This run uses the IHP SG13G2 PDK with a modified .lib file. The gates' delay, capacitance and power values were changed, so the results differ from those of the original IHP SG13G2. The other PDK files (.lef, .gds, wire RC) are unchanged.

==> src/rtl/cfg_req_fifo_reader.sv <==
// Config-domain consumer of the IOSF-to-config request FIFO: pops one request word, performs a
// single register access with req/ack handshake and timeout, then pushes the completion word.
module cfg_req_fifo_reader #(
    parameter int unsigned TIMEOUT_CYC = 1024
) (
    input  logic           clk,
    input  logic           rst_n,
    input  logic [143:0]   req_q,
    input  logic           req_rdempty,
    output logic           req_rdreq,
    output logic           cfg_req,
    output logic           cfg_wr,
    output logic [31:0]    cfg_addr,
    output logic [31:0]    cfg_wdata,
    output logic [3:0]     cfg_be,
    input  logic           cfg_ack,
    input  logic [31:0]    cfg_rdata,
    output logic [143:0]   cpl_data,
    output logic           cpl_wrreq,
    input  logic           cpl_wrfull,
    output logic           busy,
    output logic [15:0]    timeout_cnt
);

    typedef enum logic [2:0] {
        st_idle,
        st_pop,
        st_latch,
        st_req,
        st_cpl
    } state_t;

    localparam logic [15:0] tmo_last = 16'(TIMEOUT_CYC - 1);

    state_t      state;
    logic [15:0] tcnt;
    logic [7:0]  tag;

    // Reserved request bits carry no meaning for this block.
    logic unused_req_bits;
    assign unused_req_bits = ^{req_q[130:128], req_q[95:32]};

    assign cpl_wrreq = (state == st_cpl) & ~cpl_wrfull;

    always_ff @(posedge clk or negedge rst_n) begin
        if (!rst_n) begin
            state       <= st_idle;
            tcnt        <= 16'h0;
            tag         <= 8'h0;
            req_rdreq   <= 1'b0;
            cfg_req     <= 1'b0;
            cfg_wr      <= 1'b0;
            cfg_addr    <= 32'h0;
            cfg_wdata   <= 32'h0;
            cfg_be      <= 4'h0;
            cpl_data    <= 144'h0;
            busy        <= 1'b0;
            timeout_cnt <= 16'h0;
        end else begin
            case (state)
                st_idle: begin
                    if (!req_rdempty && !cpl_wrfull) begin
                        state     <= st_pop;
                        req_rdreq <= 1'b1;
                        busy      <= 1'b1;
                    end
                end
                st_pop: begin
                    state     <= st_latch;
                    req_rdreq <= 1'b0;
                end
                st_latch: begin
                    tag       <= req_q[143:136];
                    cfg_wr    <= req_q[135];
                    cfg_be    <= req_q[134:131];
                    cfg_addr  <= req_q[127:96];
                    cfg_wdata <= req_q[31:0];
                    tcnt      <= 16'h0;
                    cfg_req   <= 1'b1;
                    state     <= st_req;
                end
                st_req: begin
                    tcnt <= tcnt + 16'h1;
                    // An ack on the final allowed cycle still counts as success.
                    if (cfg_ack) begin
                        cpl_data <= {tag, cfg_wr, 2'b00, 101'h0, (cfg_wr ? 32'h0 : cfg_rdata)};
                        cfg_req  <= 1'b0;
                        state    <= st_cpl;
                    end else if (tcnt == tmo_last) begin
                        cpl_data <= {tag, cfg_wr, 2'b01, 101'h0, 32'h0};
                        cfg_req  <= 1'b0;
                        state    <= st_cpl;
                        if (timeout_cnt != 16'hFFFF) begin
                            timeout_cnt <= timeout_cnt + 16'h1;
                        end
                    end
                end
                st_cpl: begin
                    if (!cpl_wrfull) begin
                        state <= st_idle;
                        busy  <= 1'b0;
                    end
                end
                default: begin
                    state     <= st_idle;
                    req_rdreq <= 1'b0;
                    cfg_req   <= 1'b0;
                    busy      <= 1'b0;
                end
            endcase
        end
    end

endmodule

==> config.mk <==
export PLATFORM = ihp-sg13g2
export DESIGN_NAME = cfg_req_fifo_reader
export DESIGN_NICKNAME = d
export VERILOG_FILES = /design/src/rtl/cfg_req_fifo_reader.sv
export SDC_FILE = /design/constraint.sdc
export NUM_CORES = 1
export LEC_CHECK = 0
export ABC_AREA = 1
export BUFFER_PORTS_ARGS = -buffer_cell sg13g2_buf_2
export CAP_MARGIN = 20
export CELL_PAD_IN_SITES_DETAIL_PLACEMENT = 1
export CELL_PAD_IN_SITES_GLOBAL_PLACEMENT = 1
export CORE_MARGIN = 20
export CORE_UTILIZATION = 39
export DETAILED_ROUTE_END_ITERATION = 8
export LIB_FILES = /design/modified/sg13g2_stdcell_typ_1p20V_25C.lib
export PLACE_DENSITY_LB_ADDON = 0.1
export SLEW_MARGIN = 5
export SYNTH_ARGS = -nofsm -noshare
export SYNTH_HDL_FRONTEND = slang
export SYNTH_SLANG_ARGS = --single-unit
==> constraint.sdc <==
create_clock -name clk -period 3.8 [get_ports clk]
set_input_delay 0.76 -clock clk [delete_from_list [all_inputs] [get_ports clk]]
set_output_delay 0.76 -clock clk [all_outputs]
set_load 0.01 [all_outputs]
==> ihp-sg13g2_excerpts/config.mk <==
# From ihp-sg13g2/config.mk (excerpt)
# A value set with ?= is a default, which the design's own settings replace.
export DONT_USE_CELLS += \
sg13g2_lgcp_1 \
sg13g2_sighold \
sg13g2_slgcp_1 \
sg13g2_dfrbp_2
export IO_PLACER_V ?= Metal2
export IO_PLACER_H ?= Metal3
export CORE_MARGIN ?= 17.5
export PLACE_DENSITY ?= 0.65
export MIN_ROUTING_LAYER    ?= Metal2
export MAX_ROUTING_LAYER    ?= Metal5
==> ihp-sg13g2_excerpts/tech.lef <==
# From ihp-sg13g2/lef/sg13g2_tech.lef (excerpt)
LAYER Metal1
  TYPE ROUTING ;
  DIRECTION HORIZONTAL ;
  PITCH 0.42 ;
  WIDTH 0.16 ;
END Metal1
LAYER Metal2
  TYPE ROUTING ;
  DIRECTION VERTICAL ;
  PITCH 0.48 ;
  WIDTH 0.20 ;
END Metal2
LAYER Metal3
  TYPE ROUTING ;
  DIRECTION HORIZONTAL ;
  PITCH 0.42 ;
  WIDTH 0.20 ;
END Metal3
LAYER Metal4
  TYPE ROUTING ;
  DIRECTION VERTICAL ;
  PITCH 0.48 ;
  WIDTH 0.20 ;
END Metal4
LAYER Metal5
  TYPE ROUTING ;
  DIRECTION HORIZONTAL ;
  PITCH 0.42 ;
  WIDTH 0.20 ;
END Metal5
# From ihp-sg13g2/lef/sg13g2_stdcell.lef (excerpt)
SITE CoreSite
  CLASS CORE ;
  SIZE 0.48 BY 3.78 ;
END CoreSite
==> ihp-sg13g2_excerpts/setRC.tcl <==
# From ihp-sg13g2/setRC.tcl (excerpt)
# Resistance in kohm and capacitance in pF, per um of wire. Final timing uses extracted values instead.
set_layer_rc -layer Metal2 -resistance 2.53519E-03 -capacitance 1.69121E-04
set_layer_rc -layer Metal3 -resistance 1.54329E-03 -capacitance 1.82832E-04
set_layer_rc -layer Metal4 -resistance 6.31424E-04 -capacitance 1.66454E-04
set_layer_rc -layer Metal5 -resistance 6.84051E-04 -capacitance 8.57431E-05
set_wire_rc -signal -resistance 2.07259E-03 -capacitance 1.73072E-04
set_wire_rc -clock -resistance 2.48603E-03 -capacitance 1.44812E-04
==> ihp-sg13g2_excerpts/modified/cells.lib <==
/* modified .lib: these are not the original PDK's values */
/* An excerpt, not the whole library; the values are the modified ones that the flow read. It holds,
   for a selection of cell families, the type with the most instances after synthesis of run 1. Some
   cells of the worst setup path after synthesis of run 1 are included. Delay tables are given for
   some arcs of that path, cut to the rows and columns near its slews and loads. The other tables
   are samples, cut to their first index points. Other cells, attributes and tables are omitted. */
/* /design/modified/sg13g2_stdcell_typ_1p20V_25C.lib (modified) */
library (sg13g2_stdcell_typ_1p20V_25C) {
  delay_model : table_lookup;
  capacitive_load_unit (1,pf);
  leakage_power_unit : "1pW";
  time_unit : "1ns";
  voltage_unit : "1V";
  nom_voltage : 1.2;
  power_lut_template (POWER_7x7ds1) {
    variable_1 : input_transition_time;
    variable_2 : total_output_net_capacitance;
  }
  lu_table_template (TIMING_DELAY_7x7ds1) {
    variable_1 : input_net_transition;
    variable_2 : total_output_net_capacitance;
  }
  power_lut_template (passive_POWER_7x1ds1) {
    variable_1 : input_transition_time;
  }
  cell (sg13g2_a21oi_1) {
    area : 9.072;
    cell_leakage_power : 163.702;
    pin (Y) {
      direction : "output";
      function : "!((A1*A2)+B1)";
      timing () {
        related_pin : "A1";
        timing_sense : negative_unate;
        timing_type : combinational;
        cell_rise (TIMING_DELAY_7x7ds1) {
          index_1 ("0.0186, 0.0966, 0.174");
          index_2 ("0.001, 0.0234");
          values ( \
            "0.0539467, 0.205508", \
            "0.083545, 0.242836", \
            "0.0997471, 0.27422" \
          );
        }
      }
    }
    pin (A1) {
      direction : "input";
      capacitance : 0.00340573;
    }
    pin (A2) {
      direction : "input";
      capacitance : 0.00344592;
    }
    pin (B1) {
      direction : "input";
      capacitance : 0.00325247;
    }
  }
  cell (sg13g2_buf_1) {
    area : 7.2576;
    cell_leakage_power : 75.0156;
    pin (X) {
      direction : "output";
      function : "A";
      internal_power () {
        related_pin : "A";
        rise_power (POWER_7x7ds1) {
          index_1 ("0.0186, 0.0966, 0.174");
          index_2 ("0.001, 0.0234");
          values ( \
            "0.00331436, 0.00355216", \
            "0.00315697, 0.00335188", \
            "0.003179, 0.00332199" \
          );
        }
      }
    }
    pin (A) {
      direction : "input";
      capacitance : 0.00239919;
    }
  }
  cell (sg13g2_buf_8) {
    area : 23.5872;
    pin (X) {
      direction : "output";
      function : "A";
      timing () {
        related_pin : "A";
        timing_sense : positive_unate;
        timing_type : combinational;
        cell_rise (TIMING_DELAY_7x7ds1) {
          index_1 ("0.0186, 0.0966");
          index_2 ("0.001, 0.1872");
          values ( \
            "0.0776599, 0.178908", \
            "0.130213, 0.233096" \
          );
        }
      }
    }
    pin (A) {
      direction : "input";
      capacitance : 0.00907973;
    }
  }
  cell (sg13g2_dfrbpq_1) {
    area : 48.9888;
    cell_leakage_power : 673.881;
    pin (Q) {
      direction : "output";
      function : "IQ";
      timing () {
        related_pin : "CLK";
        timing_sense : non_unate;
        timing_type : rising_edge;
        cell_rise (TIMING_DELAY_7x7ds1) {
          index_1 ("0.0186, 0.0966");
          index_2 ("0.001, 0.0234");
          values ( \
            "0.168817, 0.23928", \
            "0.209394, 0.280478" \
          );
        }
      }
    }
    pin (CLK) {
      direction : "input";
      capacitance : 0.00390525;
      internal_power () {
        rise_power (passive_POWER_7x1ds1) {
          index_1 ("0.0186, 0.0966");
          values ( \
            "0.00839557, 0.00810198" \
          );
        }
      }
    }
    pin (D) {
      direction : "input";
      capacitance : 0.00200166;
    }
    pin (RESET_B) {
      direction : "input";
      capacitance : 0.00717219;
    }
    ff (IQ,IQN) {
      clear : "RESET_B'";
      clocked_on : "CLK";
      next_state : "D";
    }
  }
  cell (sg13g2_inv_1) {
    area : 5.4432;
    cell_leakage_power : 85.0543;
    pin (Y) {
      direction : "output";
      function : "!(A)";
    }
    pin (A) {
      direction : "input";
      capacitance : 0.00367034;
    }
  }
  cell (sg13g2_inv_2) {
    area : 7.2576;
    pin (Y) {
      direction : "output";
      function : "!(A)";
      timing () {
        related_pin : "A";
        timing_sense : negative_unate;
        timing_type : combinational;
        cell_rise (TIMING_DELAY_7x7ds1) {
          index_1 ("0.174, 0.3294");
          index_2 ("0.001, 0.0468");
          values ( \
            "0.0541377, 0.209738", \
            "0.0661213, 0.277834" \
          );
        }
      }
    }
    pin (A) {
      direction : "input";
      capacitance : 0.00726385;
    }
  }
  cell (sg13g2_mux2_1) {
    area : 18.144;
    cell_leakage_power : 157.657;
    pin (X) {
      direction : "output";
      function : "(!S*A0)+(S*A1)";
      timing () {
        related_pin : "A0";
        timing_sense : positive_unate;
        timing_type : combinational;
        cell_rise (TIMING_DELAY_7x7ds1) {
          index_1 ("0.0186, 0.0966, 0.174");
          index_2 ("0.001, 0.0234, 0.039");
          values ( \
            "0.080873, 0.153164, 0.198604", \
            "0.117227, 0.189858, 0.235397", \
            "0.141965, 0.215511, 0.261196" \
          );
        }
      }
      internal_power () {
        related_pin : "S";
        rise_power (POWER_7x7ds1) {
          index_1 ("0.0186, 0.0966, 0.174");
          index_2 ("0.001, 0.0234, 0.039");
          values ( \
            "0.00934907, 0.00974109, 0.00976942", \
            "0.00925499, 0.00962713, 0.00968728", \
            "0.00922286, 0.00952207, 0.00958552" \
          );
        }
      }
    }
    pin (A0) {
      direction : "input";
      capacitance : 0.00347569;
    }
    pin (A1) {
      direction : "input";
      capacitance : 0.00360576;
    }
    pin (S) {
      direction : "input";
      capacitance : 0.00631289;
    }
  }
  cell (sg13g2_nand2_1) {
    area : 7.2576;
    cell_leakage_power : 54.4346;
    pin (Y) {
      direction : "output";
      function : "!(A*B)";
    }
    pin (A) {
      direction : "input";
      capacitance : 0.00412688;
    }
    pin (B) {
      direction : "input";
      capacitance : 0.00425871;
    }
  }
  cell (sg13g2_nand2_2) {
    area : 10.8864;
    pin (Y) {
      direction : "output";
      function : "!(A*B)";
      timing () {
        related_pin : "A";
        timing_sense : negative_unate;
        timing_type : combinational;
        cell_fall (TIMING_DELAY_7x7ds1) {
          index_1 ("0.0186, 0.0966");
          index_2 ("0.001, 0.0468, 0.078");
          values ( \
            "0.0280366, 0.129772, 0.196935", \
            "0.0491508, 0.171584, 0.239563" \
          );
        }
      }
    }
    pin (A) {
      direction : "input";
      capacitance : 0.00799602;
    }
    pin (B) {
      direction : "input";
      capacitance : 0.00816978;
    }
  }
  cell (sg13g2_nor2_2) {
    area : 10.8864;
    cell_leakage_power : 185.764;
    pin (Y) {
      direction : "output";
      function : "!(A+B)";
      timing () {
        related_pin : "A";
        timing_sense : negative_unate;
        timing_type : combinational;
        cell_rise (TIMING_DELAY_7x7ds1) {
          index_1 ("0.0186, 0.0966");
          index_2 ("0.001, 0.0234, 0.039");
          values ( \
            "0.0720921, 0.194351, 0.277355", \
            "0.114792, 0.250523, 0.334983" \
          );
        }
      }
    }
    pin (A) {
      direction : "input";
      capacitance : 0.00708005;
    }
    pin (B) {
      direction : "input";
      capacitance : 0.00683727;
    }
  }
  cell (sg13g2_o21ai_1) {
    area : 9.072;
    cell_leakage_power : 110.177;
    pin (Y) {
      direction : "output";
      function : "!((A1+A2)*B1)";
      timing () {
        related_pin : "A1";
        timing_sense : negative_unate;
        timing_type : combinational;
        cell_rise (TIMING_DELAY_7x7ds1) {
          index_1 ("0.0186, 0.0966, 0.174");
          index_2 ("0.001, 0.0234");
          values ( \
            "0.0929097, 0.310842", \
            "0.132534, 0.355884", \
            "0.158299, 0.394433" \
          );
        }
      }
    }
    pin (A1) {
      direction : "input";
      capacitance : 0.00445045;
    }
    pin (A2) {
      direction : "input";
      capacitance : 0.00440959;
    }
    pin (B1) {
      direction : "input";
      capacitance : 0.00423671;
    }
  }
  cell (sg13g2_or3_1) {
    area : 12.7008;
    cell_leakage_power : 163.377;
    pin (X) {
      direction : "output";
      function : "(A+B+C)";
      timing () {
        related_pin : "A";
        timing_sense : positive_unate;
        timing_type : combinational;
        cell_rise (TIMING_DELAY_7x7ds1) {
          index_1 ("0.0186, 0.0966");
          index_2 ("0.001, 0.0234");
          values ( \
            "0.0948979, 0.19433", \
            "0.155, 0.255011" \
          );
        }
      }
    }
    pin (A) {
      direction : "input";
      capacitance : 0.00308713;
    }
    pin (B) {
      direction : "input";
      capacitance : 0.00300788;
    }
    pin (C) {
      direction : "input";
      capacitance : 0.00285967;
    }
  }
  cell (sg13g2_tielo) {
    area : 7.2576;
    cell_leakage_power : 80.9872;
    pin (L_LO) {
      direction : "output";
      function : "0";
    }
  }
  cell (sg13g2_xnor2_1) {
    area : 14.5152;
    cell_leakage_power : 128.546;
    pin (Y) {
      direction : "output";
      function : "!(A^B)";
      timing () {
        related_pin : "A";
        timing_sense : non_unate;
        timing_type : combinational;
        cell_rise (TIMING_DELAY_7x7ds1) {
          index_1 ("0.0186, 0.0966");
          index_2 ("0.001, 0.0234");
          values ( \
            "0.0728908, 0.249796", \
            "0.109797, 0.292901" \
          );
        }
      }
    }
    pin (A) {
      direction : "input";
      capacitance : 0.00764563;
    }
    pin (B) {
      direction : "input";
      capacitance : 0.0069201;
    }
  }
}
The following results are with the modified .lib, not the original.
Use of the excerpt's cells after synthesis of run 1
{ "synth_cell_usage": {"columns": ["lib_cell", "n", "area_um2"], "rows": [
  ["dfrbpq_1", 157, 7691.2],
  ["buf_1", 116, 841.9],
  ["mux2_1", 85, 1542.2],
  ["inv_1", 74, 402.8],
  ["nand2_1", 67, 486.3],
  ["o21ai_1", 48, 435.5],
  ["xnor2_1", 12, 174.2],
  ["nand2_2", 11, 119.8],
  ["inv_2", 10, 72.6],
  ["a21oi_1", 9, 81.6],
  ["buf_8", 8, 188.7],
  ["or3_1", 1, 12.7],
  ["nor2_2", 1, 10.9],
  ["tielo", 1, 7.3],
  ["other types (13)", 97, 976.1],
  ["all cells", 697, 13043.7]
]} }

Cell delays on the worst setup path before layout of run 1
OpenSTA, ideal clock, no wires.
{ "synth_launch": {"path_type": "reg-to-reg", "launch_clk_at_ns": 0.0000} }
{ "synth_arcs": {"columns": ["lib_cell", "arc", "edges", "input_slew_ns", "fanout", "output_load_pF", "cell_delay_ns"], "rows": [
  ["dfrbpq_1", "CLK->Q", "rise->rise", 0.0000, 2, 0.0192, 0.2164],
  ["buf_8", "A->X", "rise->rise", 0.0941, 5, 0.0248, 0.1417],
  ["nand4_1", "B->Y", "rise->fall", 0.0407, 2, 0.0140, 0.1849],
  ["inv_2", "A->Y", "fall->rise", 0.1942, 3, 0.0125, 0.0966],
  ["nand4_1", "A->Y", "rise->fall", 0.0803, 2, 0.0140, 0.1871],
  ["inv_2", "A->Y", "fall->rise", 0.1955, 3, 0.0125, 0.0968],
  ["nand4_1", "A->Y", "rise->fall", 0.0805, 2, 0.0140, 0.1872],
  ["inv_2", "A->Y", "fall->rise", 0.1955, 3, 0.0125, 0.0968],
  ["nand4_1", "A->Y", "rise->fall", 0.0805, 2, 0.0140, 0.1872],
  ["inv_2", "A->Y", "fall->rise", 0.1955, 2, 0.0083, 0.0820],
  ["nand4_1", "A->Y", "rise->fall", 0.0691, 1, 0.0038, 0.0976],
  ["buf_4", "A->X", "fall->fall", 0.0966, 6, 0.0279, 0.1651],
  ["nand2_2", "A->Y", "fall->rise", 0.0531, 5, 0.0351, 0.0868],
  ["buf_16", "A->X", "rise->rise", 0.0947, 10, 0.0813, 0.1513],
  ["nand2_2", "A->Y", "rise->fall", 0.0515, 1, 0.0041, 0.0443],
  ["nand2_1", "A->Y", "fall->rise", 0.0416, 1, 0.0020, 0.0323]
]} }
{ "synth_path_end": {"t_arrival_ns": 2.0541, "required_time_ns": 3.6705, "path_slack_ns": 1.6163} }

The following results are with the modified .lib, not the original.
==> results of run 1 <==
flip-flops by register name, indices dropped and copies added (netlist names), 3 cells and up:
signal and cells:
cfg_addr 32, cfg_be 4, cfg_wdata 32, cpl_data 42
state 3, tag 8, tcnt 16, timeout_cnt 16
final timing paths:
path                          from  slack (ns)             end
setup / recovery           tcnt[0]        0.73     cpl_data[9]
hold / removal                busy        0.34            busy
setup reg to reg           tcnt[0]        0.73     cpl_data[9]
hold reg to reg               busy        0.34            busy
max in group asynchronous    rst_n        2.07    cpl_data[17]
min in group asynchronous    rst_n        0.83  timeout_cnt[6]
logic make-up (layout without fill, tap and decap cells):
| group | after synthesis | after routing |
|---|---|---|
| other | 1 | 102 |
| buffers and inverters | 217 | 443 |
| multiplexers | 85 | 85 |
| XOR/XNOR | 13 | 13 |
| AO/OA/AOI/OAI | 60 | 60 |
| AND/OR/NAND/NOR | 164 | 164 |
| flip-flops | 157 | 157 |
worst max-delay path, delay by kind of cell (launching register included):
family,cells,cell delay (ns)
buffers and inverters,6,1.15
AND/OR/NAND/NOR,7,1.40
AO/OA/AOI/OAI,1,0.10
flip-flops,1,0.26
metal layers:
layer   part of all wire  global-route usage  wire length, um
Metal2              0.54               0.216            17800
Metal5                 0                   0                0
Metal4             0.012             0.00116              407
Metal3              0.45               0.139            14900
metrics by stage:
| step | cells | worst slack [ns] |
|---|---|---|
| 6_report | 1024 | 0.731 |
| 5_1_grt | 1024 | 0.392 |
| 4_1_cts | 1024 | 0.759 |
| 3_5_place_dp | 972 | 0.758 |
| 3_3_place_gp | 972 | 0.913 |
| 2_1_floorplan | 798 | 1.62 |
synth_stat cells:
master / instances / area, um^2
dfrbpq_1: 157 / 7690
buf_1: 116 / 842
mux2_1: 85 / 1540
inv_1: 74 / 403
nand2_1: 67 / 486
nand3_1: 60 / 544
o21ai_1: 48 / 435
nand4_1: 17 / 185
xnor2_1: 12 / 174
nand2_2: 11 / 120
inv_2: 10 / 72.6
a21oi_1: 9 / 81.6
buf_8: 8 / 189
buf_2: 6 / 54.4
nand2b_1: 4 / 36.3
buf_4: 2 / 29.0
a21o_1: 1 / 12.7
a221oi_1: 1 / 14.5
a22oi_1: 1 / 10.8
buf_16: 1 / 45.4
nand3b_1: 1 / 12.7
nor2_1: 1 / 7.26
nor2_2: 1 / 10.9
nor3_1: 1 / 9.07
or3_1: 1 / 12.7
tielo: 1 / 7.26
xor2_1: 1 / 14.5
layout make-up:
class	instances	area, um^2	area share
flip-flops and latches	157	7690	0.457
tie cells	102	740	0.0440
inverters	84	475	0.0282
repair buffers	307	2680	0.159
multi-input cells	322	3710	0.220
clock buffers	52	1550	0.0919
power breakdown:
part / switching [uW] / total, uW / internal, uW
logic: 811 / 1450 / 636
clock network: 640 / 1390 / 746
registers: 211 / 2510 / 2300
total: 1660 / 5350 / 3680
==> impl_metrics.ini, run 1 <==
[status]
status = complete, but fails checks
violations = max-fanout violations

[place]
placed_cell_area_um2 = 15300
globalplace.congestion = 0.636
dpl.hpwl_um = 26800
io_buffers = 244

[sta]
holdWs_ns = 0.335
skew_ns = 0.0100
drv_slew = 0
setup_viol = 0
fin_crit_ns = 3.07
tns_ns = 0
maxSlewHeadroom = 0.826
worstMarginPinSlew_ns = 0.437
rsz0062_at_grt = false
drv_fanout = 1
report.final.hold_viol_count = 0
fin_crit_sh = 0.808
fmax_mhz = 326

[setup_path]
arrival_ns = 3.46
path_cells = nand4_1 -> inv_2 -> nand4_1 -> inv_2 -> nand4_1 -> inv_2 -> nand2_1 -> nand2_1 -> inv_2 -> nor2_2 -> buf_1 -> buf_1 -> nand3_1 -> o21ai_1
crit_required_ns = 4.19
critical_path_class = register to register
crit_fanout = 8
cpMostUsedCell = inv_2
cp-end-kind = register
cp-start-kind = register
r2r_cells = 14
slowest_delay_ns = 0.38
crit_path_top_delay_cell = buf_1

[cts]
postCtsSetupRepairBufs = 0
cts_buffers = 49
cts_tree = done
clockBufferDepth = 3
htreeDepth = 5
post_cts_resized = 0
cts_hold_buffers = 0
clock_latency_ns = 0.56
cts_root_buf = buf_8
cts.sinks = 157
clkTransAtPathRegs_ns = 0.04

[job]
cap_violations = 0

[final_layout]
diodes = 0
synthToLayoutAreaGrowth_pct = 29.1
fin_util = 0.520
final_cell_mix = buf_2 (248), dfrbpq_1 (157), tielo (102)
post-route-cell-area_um2 = 16800
nets = 1204
fillCellCount = 2134
final_common_cell = buf_2
drive_above_1_share = 0.314

[routing]
drtIter0Drc = 247
wl_um = 33000
drtAntennaViolNets = 0
vias_per_cell = 5.36
wl_per_cell_um = 32.3
drtPass1Iterations = 4
post-route-drc-count = 0
vias = 5489

[floorplanning]
fp.dieW_um = 223
die_area_um2 = 49700
die_h_um = 223
start_util = 0.403
fp-row-count = 47
tap_cells = 0
coreArea_um2 = 32400
ios = 414

[logic_synthesis]
synth_simple_gate_area_frac = 0.109
synth_comb_area_leader = buffers and inverters
yosysWarningCount = 1
synth.cell_area_um2 = 13000
synth-compound-area-share = 0.0426
synth_seq_cells = 157
seq_area_frac_synth = 0.590
synth.area.mux_share = 0.118
synth_cells = 697
synth_xor_area_frac = 0.0145
yosysUniqueCellTypes = 27
syn-mean-instance-area_um2 = 18.7

[power]
ir_worst_vdd_v = 0.00281
leakage_uw = 1.28
power_density_nw_per_um2 = 317
totalPowerFinal_uw = 5350

[global_route]
grt_pass1_wl_um = 48000
grtUsageTotal = 0.0869
overflow = 0
grt_max_degree = 17
antenna_found_initial = 0
grt_pass1_vias = 6150

[worst_hold_path]
hold_path_class = register to register
hold_depth = 2
Note: power is estimated with default switching activity, not from simulation.
==> run 2: changes to the inputs <==
--- a/config.mk
+++ b/config.mk
@@ -11,7 +11,7 @@
 export CELL_PAD_IN_SITES_DETAIL_PLACEMENT = 1
 export CELL_PAD_IN_SITES_GLOBAL_PLACEMENT = 1
 export CORE_MARGIN = 20
-export CORE_UTILIZATION = 39
+export CORE_UTILIZATION = 36
 export DETAILED_ROUTE_END_ITERATION = 8
 export LIB_FILES = /design/modified/sg13g2_stdcell_typ_1p20V_25C.lib
 export PLACE_DENSITY_LB_ADDON = 0.1
==> constraint.sdc (replaced) <==
create_clock -name clk -period 2.9 [get_ports clk]
set_input_delay 0.58 -clock clk [delete_from_list [all_inputs] [get_ports clk]]
set_output_delay 0.58 -clock clk [all_outputs]
set_load 0.01 [all_outputs]
The following results are with the modified .lib, not the original.
==> run 2 against run 1 <==
  * The run still ends with max-fanout violations unresolved
  * Cell area is 0.83% higher
  * Count of clock-buffer cells in the layout unchanged
  * Sequential share of layout area fell by 0.38 points
  * Combinational power grew 33%
  * Non-clock buffer count grew 14
  * Sequential power is 31% higher
  * Largest cell class unchanged
==> impl_metrics.ini, run 2 (synthesis results as in run 1) <==
[final_layout]
nets = 1218
drive_above_1_share = 0.317
largest_reg_flops = 42
regMostFlops = cpl_data
synthToLayoutAreaGrowth_pct = 30.2
fillCellCount = 2329
fin_util = 0.482
diodes = 0
reg.largest.list = cpl_data (42), cfg_addr (32), cfg_wdata (32)
final_cell_mix = buf_2 (252), dfrbpq_1 (157), tielo (102)
final_common_cell = buf_2

[sta]
holdWs_ns = 0.240
tns_ns = 0
fin_ws_ns = 0.195
fin_crit_sh = 0.933
worstMarginPinSlew_ns = 0.437
report.final.hold_viol_count = 0
fin_crit_ns = 2.71
setup_viol = 0
skew_ns = 0.0207
maxSlewHeadroom = 0.826
fmax_mhz = 370
drv_slew = 0
drv_fanout = 1

[setup_path]
cp-end-kind = register
crit_required_ns = 3.30
cp-start-kind = register
path_cells = nand4_1 -> inv_2 -> nand4_1 -> inv_2 -> nand4_1 -> inv_2 -> nand2_1 -> nand2_1 -> inv_2 -> nor2_2 -> buf_2 -> buf_1 -> buf_4 -> nand3_1 -> o21ai_1
startpoint = tcnt[0]
arrival_ns = 3.11
reg2reg_slack_ns = 0.19
r2r_cells = 15
crit_fanout = 8
critical_path_class = register to register
crit_path_top_delay_cell = dfrbpq_1
cpMostUsedCell = inv_2
slowest_delay_ns = 0.25
rr_startpoint = tcnt[0]
reg2reg_to = cpl_data[19]
endpoint = cpl_data[19]

[floorplanning]
fp-row-count = 49
start_util = 0.370
coreArea_um2 = 35200
ios = 414
die_area_um2 = 53100
die_h_um = 230
fp.dieW_um = 230
tap_cells = 0

[routing]
vias_per_cell = 5.34
drtAntennaViolNets = 0
drtIter0Drc = 267
wl_metal4_um = 325
wl_um = 33400
dr.max_layer_used = Metal5
post-route-drc-count = 0
vias = 5538
drtPass1Iterations = 4
wl_per_cell_um = 32.2
wl_metal2_um = 18100
wl_metal3_um = 14900

[place]
io_buffers = 244
dpl.hpwl_um = 27300
dp_slack_ns = 0.115
globalplace.congestion = 0.633

[cts]
clockBufferDepth = 3
cts_buffers = 49
cts.sinks = 157
clkTransAtPathRegs_ns = 0.04
htreeDepth = 5
clock_latency_ns = 0.57
cts_root_buf = buf_8
cts_hold_buffers = 0
cts_tree = done

[power]
p_int_uw = 4840
power_density_nw_per_um2 = 414
seq_power_share = 0.468
power.switching_uw = 2200
totalPowerFinal_uw = 7030
switching_share = 0.312
leakage_uw = 1.52
clkPwrFrac = 0.258
pwr-share-comb = 0.274
ir_worst_vdd_v = 0.00429

[status]
status = complete, but fails checks
violations = max-fanout violations

[global_route]
antenna_found_initial = 0
overflow = 0
grt_pass1_wl_um = 48200
grt_pass1_vias = 6164
grtUsageTotal = 0.0813
grt_max_degree = 17

[worst_hold_path]
hold_path_class = input pin to register

[job]
cap_violations = 0
run 2: cell types whose count changed in the layout (fill, tap and decap cells not counted):
cell	before	now
buf_1	59	66
buf_2	248	252
buf_4	3	5
buf_8	33	34
run 2: worst min path at each step:
stage	startpoint	endpoint	slack, ns	cells past startpoint
global placement	tag[3]	cpl_data[139]	0.33	1
detailed placement	cfg_wdata[23]	cfg_wdata[23]	0.34	1
global route	cfg_rdata[11]	cpl_data[11]	0.16	3
finish	cfg_rdata[11]	cpl_data[11]	0.24	3
CTS	cfg_rdata[12]	cpl_data[12]	0.21	3
floorplan	tag[0]	cpl_data[136]	0.33	1
run 2: power by group through the flow:
stage	clock, uW	sequential [uW]	combinational [uW]
floorplan	0	3400	1070
global placement	0	3290	1890
detailed placement	0	3320	1920
CTS	1840	3300	1950
global route	1940	3360	2100
finish	1810	3290	1930
run 2: repair_timing:
action | CTS | global route
endpoints found under the setup margin | 0 | 38
setup buffers | 0 | 6
resized for setup | 0 | 2
run 2: cell type report:
type | instances | area (um^2) | share of cell area
repair buffers | 321 | 2820 | 0.166
multi-input cells | 322 | 3710 | 0.218
tie cells | 102 | 740 | 0.0436
flip-flops and latches | 157 | 7690 | 0.453
clock buffers | 52 | 1550 | 0.0911
inverters | 84 | 475 | 0.0280
run 2: through the flow:
| stage | area, um^2 | std cells |
|---|---|---|
| floorplan | 13800 | 798 |
| global placement | 15400 | 980 |
| detailed placement | 15400 | 980 |
| CTS | 16900 | 1032 |
| global route | 17000 | 1038 |
| finish | 17000 | 1038 |
run 2: routing by layer:
layer / up-vias / track usage
Metal5: - / 0
Metal4: 2 / 0.000748
Metal2: 2610 / 0.202
Metal3: 42 / 0.130
Metal1: 2884 / -
run 2: critical path, delay by kind of cell (launching register included):
family | cells | cell delay, ns
AND/OR/NAND/NOR | 7 | 1.07
buffers and inverters | 7 | 1.10
AO/OA/AOI/OAI | 1 | 0.10
flip-flops | 1 | 0.25
==> run 3: changes to the inputs <==
--- a/config.mk
+++ b/config.mk
@@ -14,7 +14,7 @@
 export CORE_UTILIZATION = 36
 export DETAILED_ROUTE_END_ITERATION = 8
 export LIB_FILES = /design/modified/sg13g2_stdcell_typ_1p20V_25C.lib
-export PLACE_DENSITY_LB_ADDON = 0.1
+export PLACE_DENSITY = 0.83
 export SLEW_MARGIN = 5
 export SYNTH_ARGS = -nofsm -noshare
 export SYNTH_HDL_FRONTEND = slang
The following results are with the modified .lib, not the original.
==> run 3 against run 2 <==
  * The flow still finishes with violations (max-fanout violations)
  * Cell area is essentially flat
  * Fmax up 2.8%
  * Total power increased by 0.94%
  * Count of clock-buffer cells in the layout unchanged
  * Via count is 0.54% lower
  * Register-to-register slack better by 0.07 ns
  * Worst setup slack improved by 0.073 ns
  * Sequential power about the same
  * Sequential share of layout area is essentially flat
==> impl_metrics.ini, run 3 (synthesis results as in run 1) <==
[status]
status = complete, but fails checks
violations = max-fanout violations

[cts]
clock_latency_ns = 0.57
htreeDepth = 5
post_cts_resized = 0
clkTransAtPathRegs_ns = 0.04
cts_root_buf = buf_8
cts.sinks = 157
clockBufferDepth = 3
cts_hold_buffers = 0
postCtsSetupRepairBufs = 0
cts_tree = done
cts_buffers = 49

[sta]
fmax_mhz = 380
worstMarginPinSlew_ns = 0.434
holdWs_ns = 0.239
skew_ns = 0.0264
rsz0062_at_grt = false
drv_fanout = 1
drv_slew = 0
fin_crit_sh = 0.908
setup_viol = 0
report.final.hold_viol_count = 0
tns_ns = 0
maxSlewHeadroom = 0.827
fin_crit_ns = 2.63

[routing]
vias_per_cell = 5.32
post-route-drc-count = 0
wl_um = 34300
vias = 5508
wl_metal4_um = 247
drtPass1Iterations = 4
drtIter0Drc = 228
wl_per_cell_um = 33.1
drtAntennaViolNets = 0
dr.max_layer_used = Metal4
wl_metal2_um = 18900
wl_metal3_um = 15100

[worst_hold_path]
worstHoldStart = cfg_rdata[13]
hold_path_class = input pin to register

[global_route]
overflow = 0
antenna_found_initial = 0
grt_pass1_wl_um = 48700
grt_pass1_vias = 6067
grtUsageTotal = 0.0825
grt_max_degree = 17

[final_layout]
fin_util = 0.482
nets = 1216
reg.largest.list = cpl_data (42), cfg_addr (32), cfg_wdata (32)
regMostFlops = cpl_data
synthToLayoutAreaGrowth_pct = 30.2
final_common_cell = buf_2
post-route-cell-area_um2 = 17000
fillCellCount = 2343
largest_reg_flops = 42
drive_above_1_share = 0.321
final_cell_mix = buf_2 (256), dfrbpq_1 (157), tielo (102)
diodes = 0

[place]
dpl.hpwl_um = 26400
placed_cell_area_um2 = 15400
io_buffers = 244
globalplace.congestion = 0.548

[setup_path]
crit_path_top_delay_cell = buf_1
arrival_ns = 3.03
rr_startpoint = tcnt[3]
startpoint = tcnt[3]
critical_path_class = register to register
crit_fanout = 8
slowest_delay_ns = 0.33
cp-start-kind = register
cpMostUsedCell = inv_2
crit_required_ns = 3.30
path_cells = nand4_1 -> inv_2 -> nand4_1 -> inv_2 -> nand4_1 -> inv_2 -> nand2_1 -> nand2_1 -> inv_2 -> nor2_2 -> buf_2 -> buf_1 -> nand3_1 -> o21ai_1
cp-end-kind = register

[floorplanning]
fp.dieW_um = 230
tap_cells = 0
die_area_um2 = 53100
ios = 414
start_util = 0.370
die_h_um = 230
coreArea_um2 = 35200
fp-row-count = 49

[power]
ir_worst_vdd_v = 0.00549
leakage_uw = 1.51
power_density_nw_per_um2 = 418

[job]
cap_violations = 0
run 3: report_power, final:
part	switching (uW)	total [uW]	internal (uW)
combinational	1110	1950	841
sequential	286	3300	3010
clock	868	1850	978
run 3: layout make-up:
cell class | count | area (um^2) | area share
flip-flops and latches | 157 | 7690 | 0.453
multi-input cells | 322 | 3710 | 0.218
repair buffers | 319 | 2820 | 0.166
clock buffers | 52 | 1550 | 0.0911
tie cells | 102 | 740 | 0.0436
inverters | 84 | 475 | 0.0280
run 3: critical path, delay by kind of cell, from the launching register on:
family          cells  cell delay [ns]
compound gates      1             0.11
buf+inv             6             0.98
flops               1             0.24
simple gates        7             1.15
run 3: worst paths after layout:
check	cells past startpoint	end	slack, ns
min in group asynchronous	1	cfg_wdata[30]	0.41
max in group asynchronous	4	cpl_data[136]	1.53
setup reg to reg	14	cpl_data[28]	0.27
setup / recovery	14	cpl_data[28]	0.27
hold reg to reg	2	busy	0.33
hold / removal	3	cpl_data[13]	0.24
run 3: per-stage QoR:
stage | power, uW | setup slack, ns | std cells
floorplan | 4470 | 0.716 | 798
global placement | 5150 | 0.331 | 983
detailed placement | 5220 | 0.292 | 983
CTS | 7130 | 0.216 | 1035
global route | 7450 | 0.00770 | 1036
finish | 7100 | 0.267 | 1036
run 3: routing by layer:
metal / global-route usage / up-vias
Metal1: - / 2883
Metal3: 0.130 / 33
Metal2: 0.208 / 2592
Metal5: 0 / -
Metal4: 0.000332 / 0
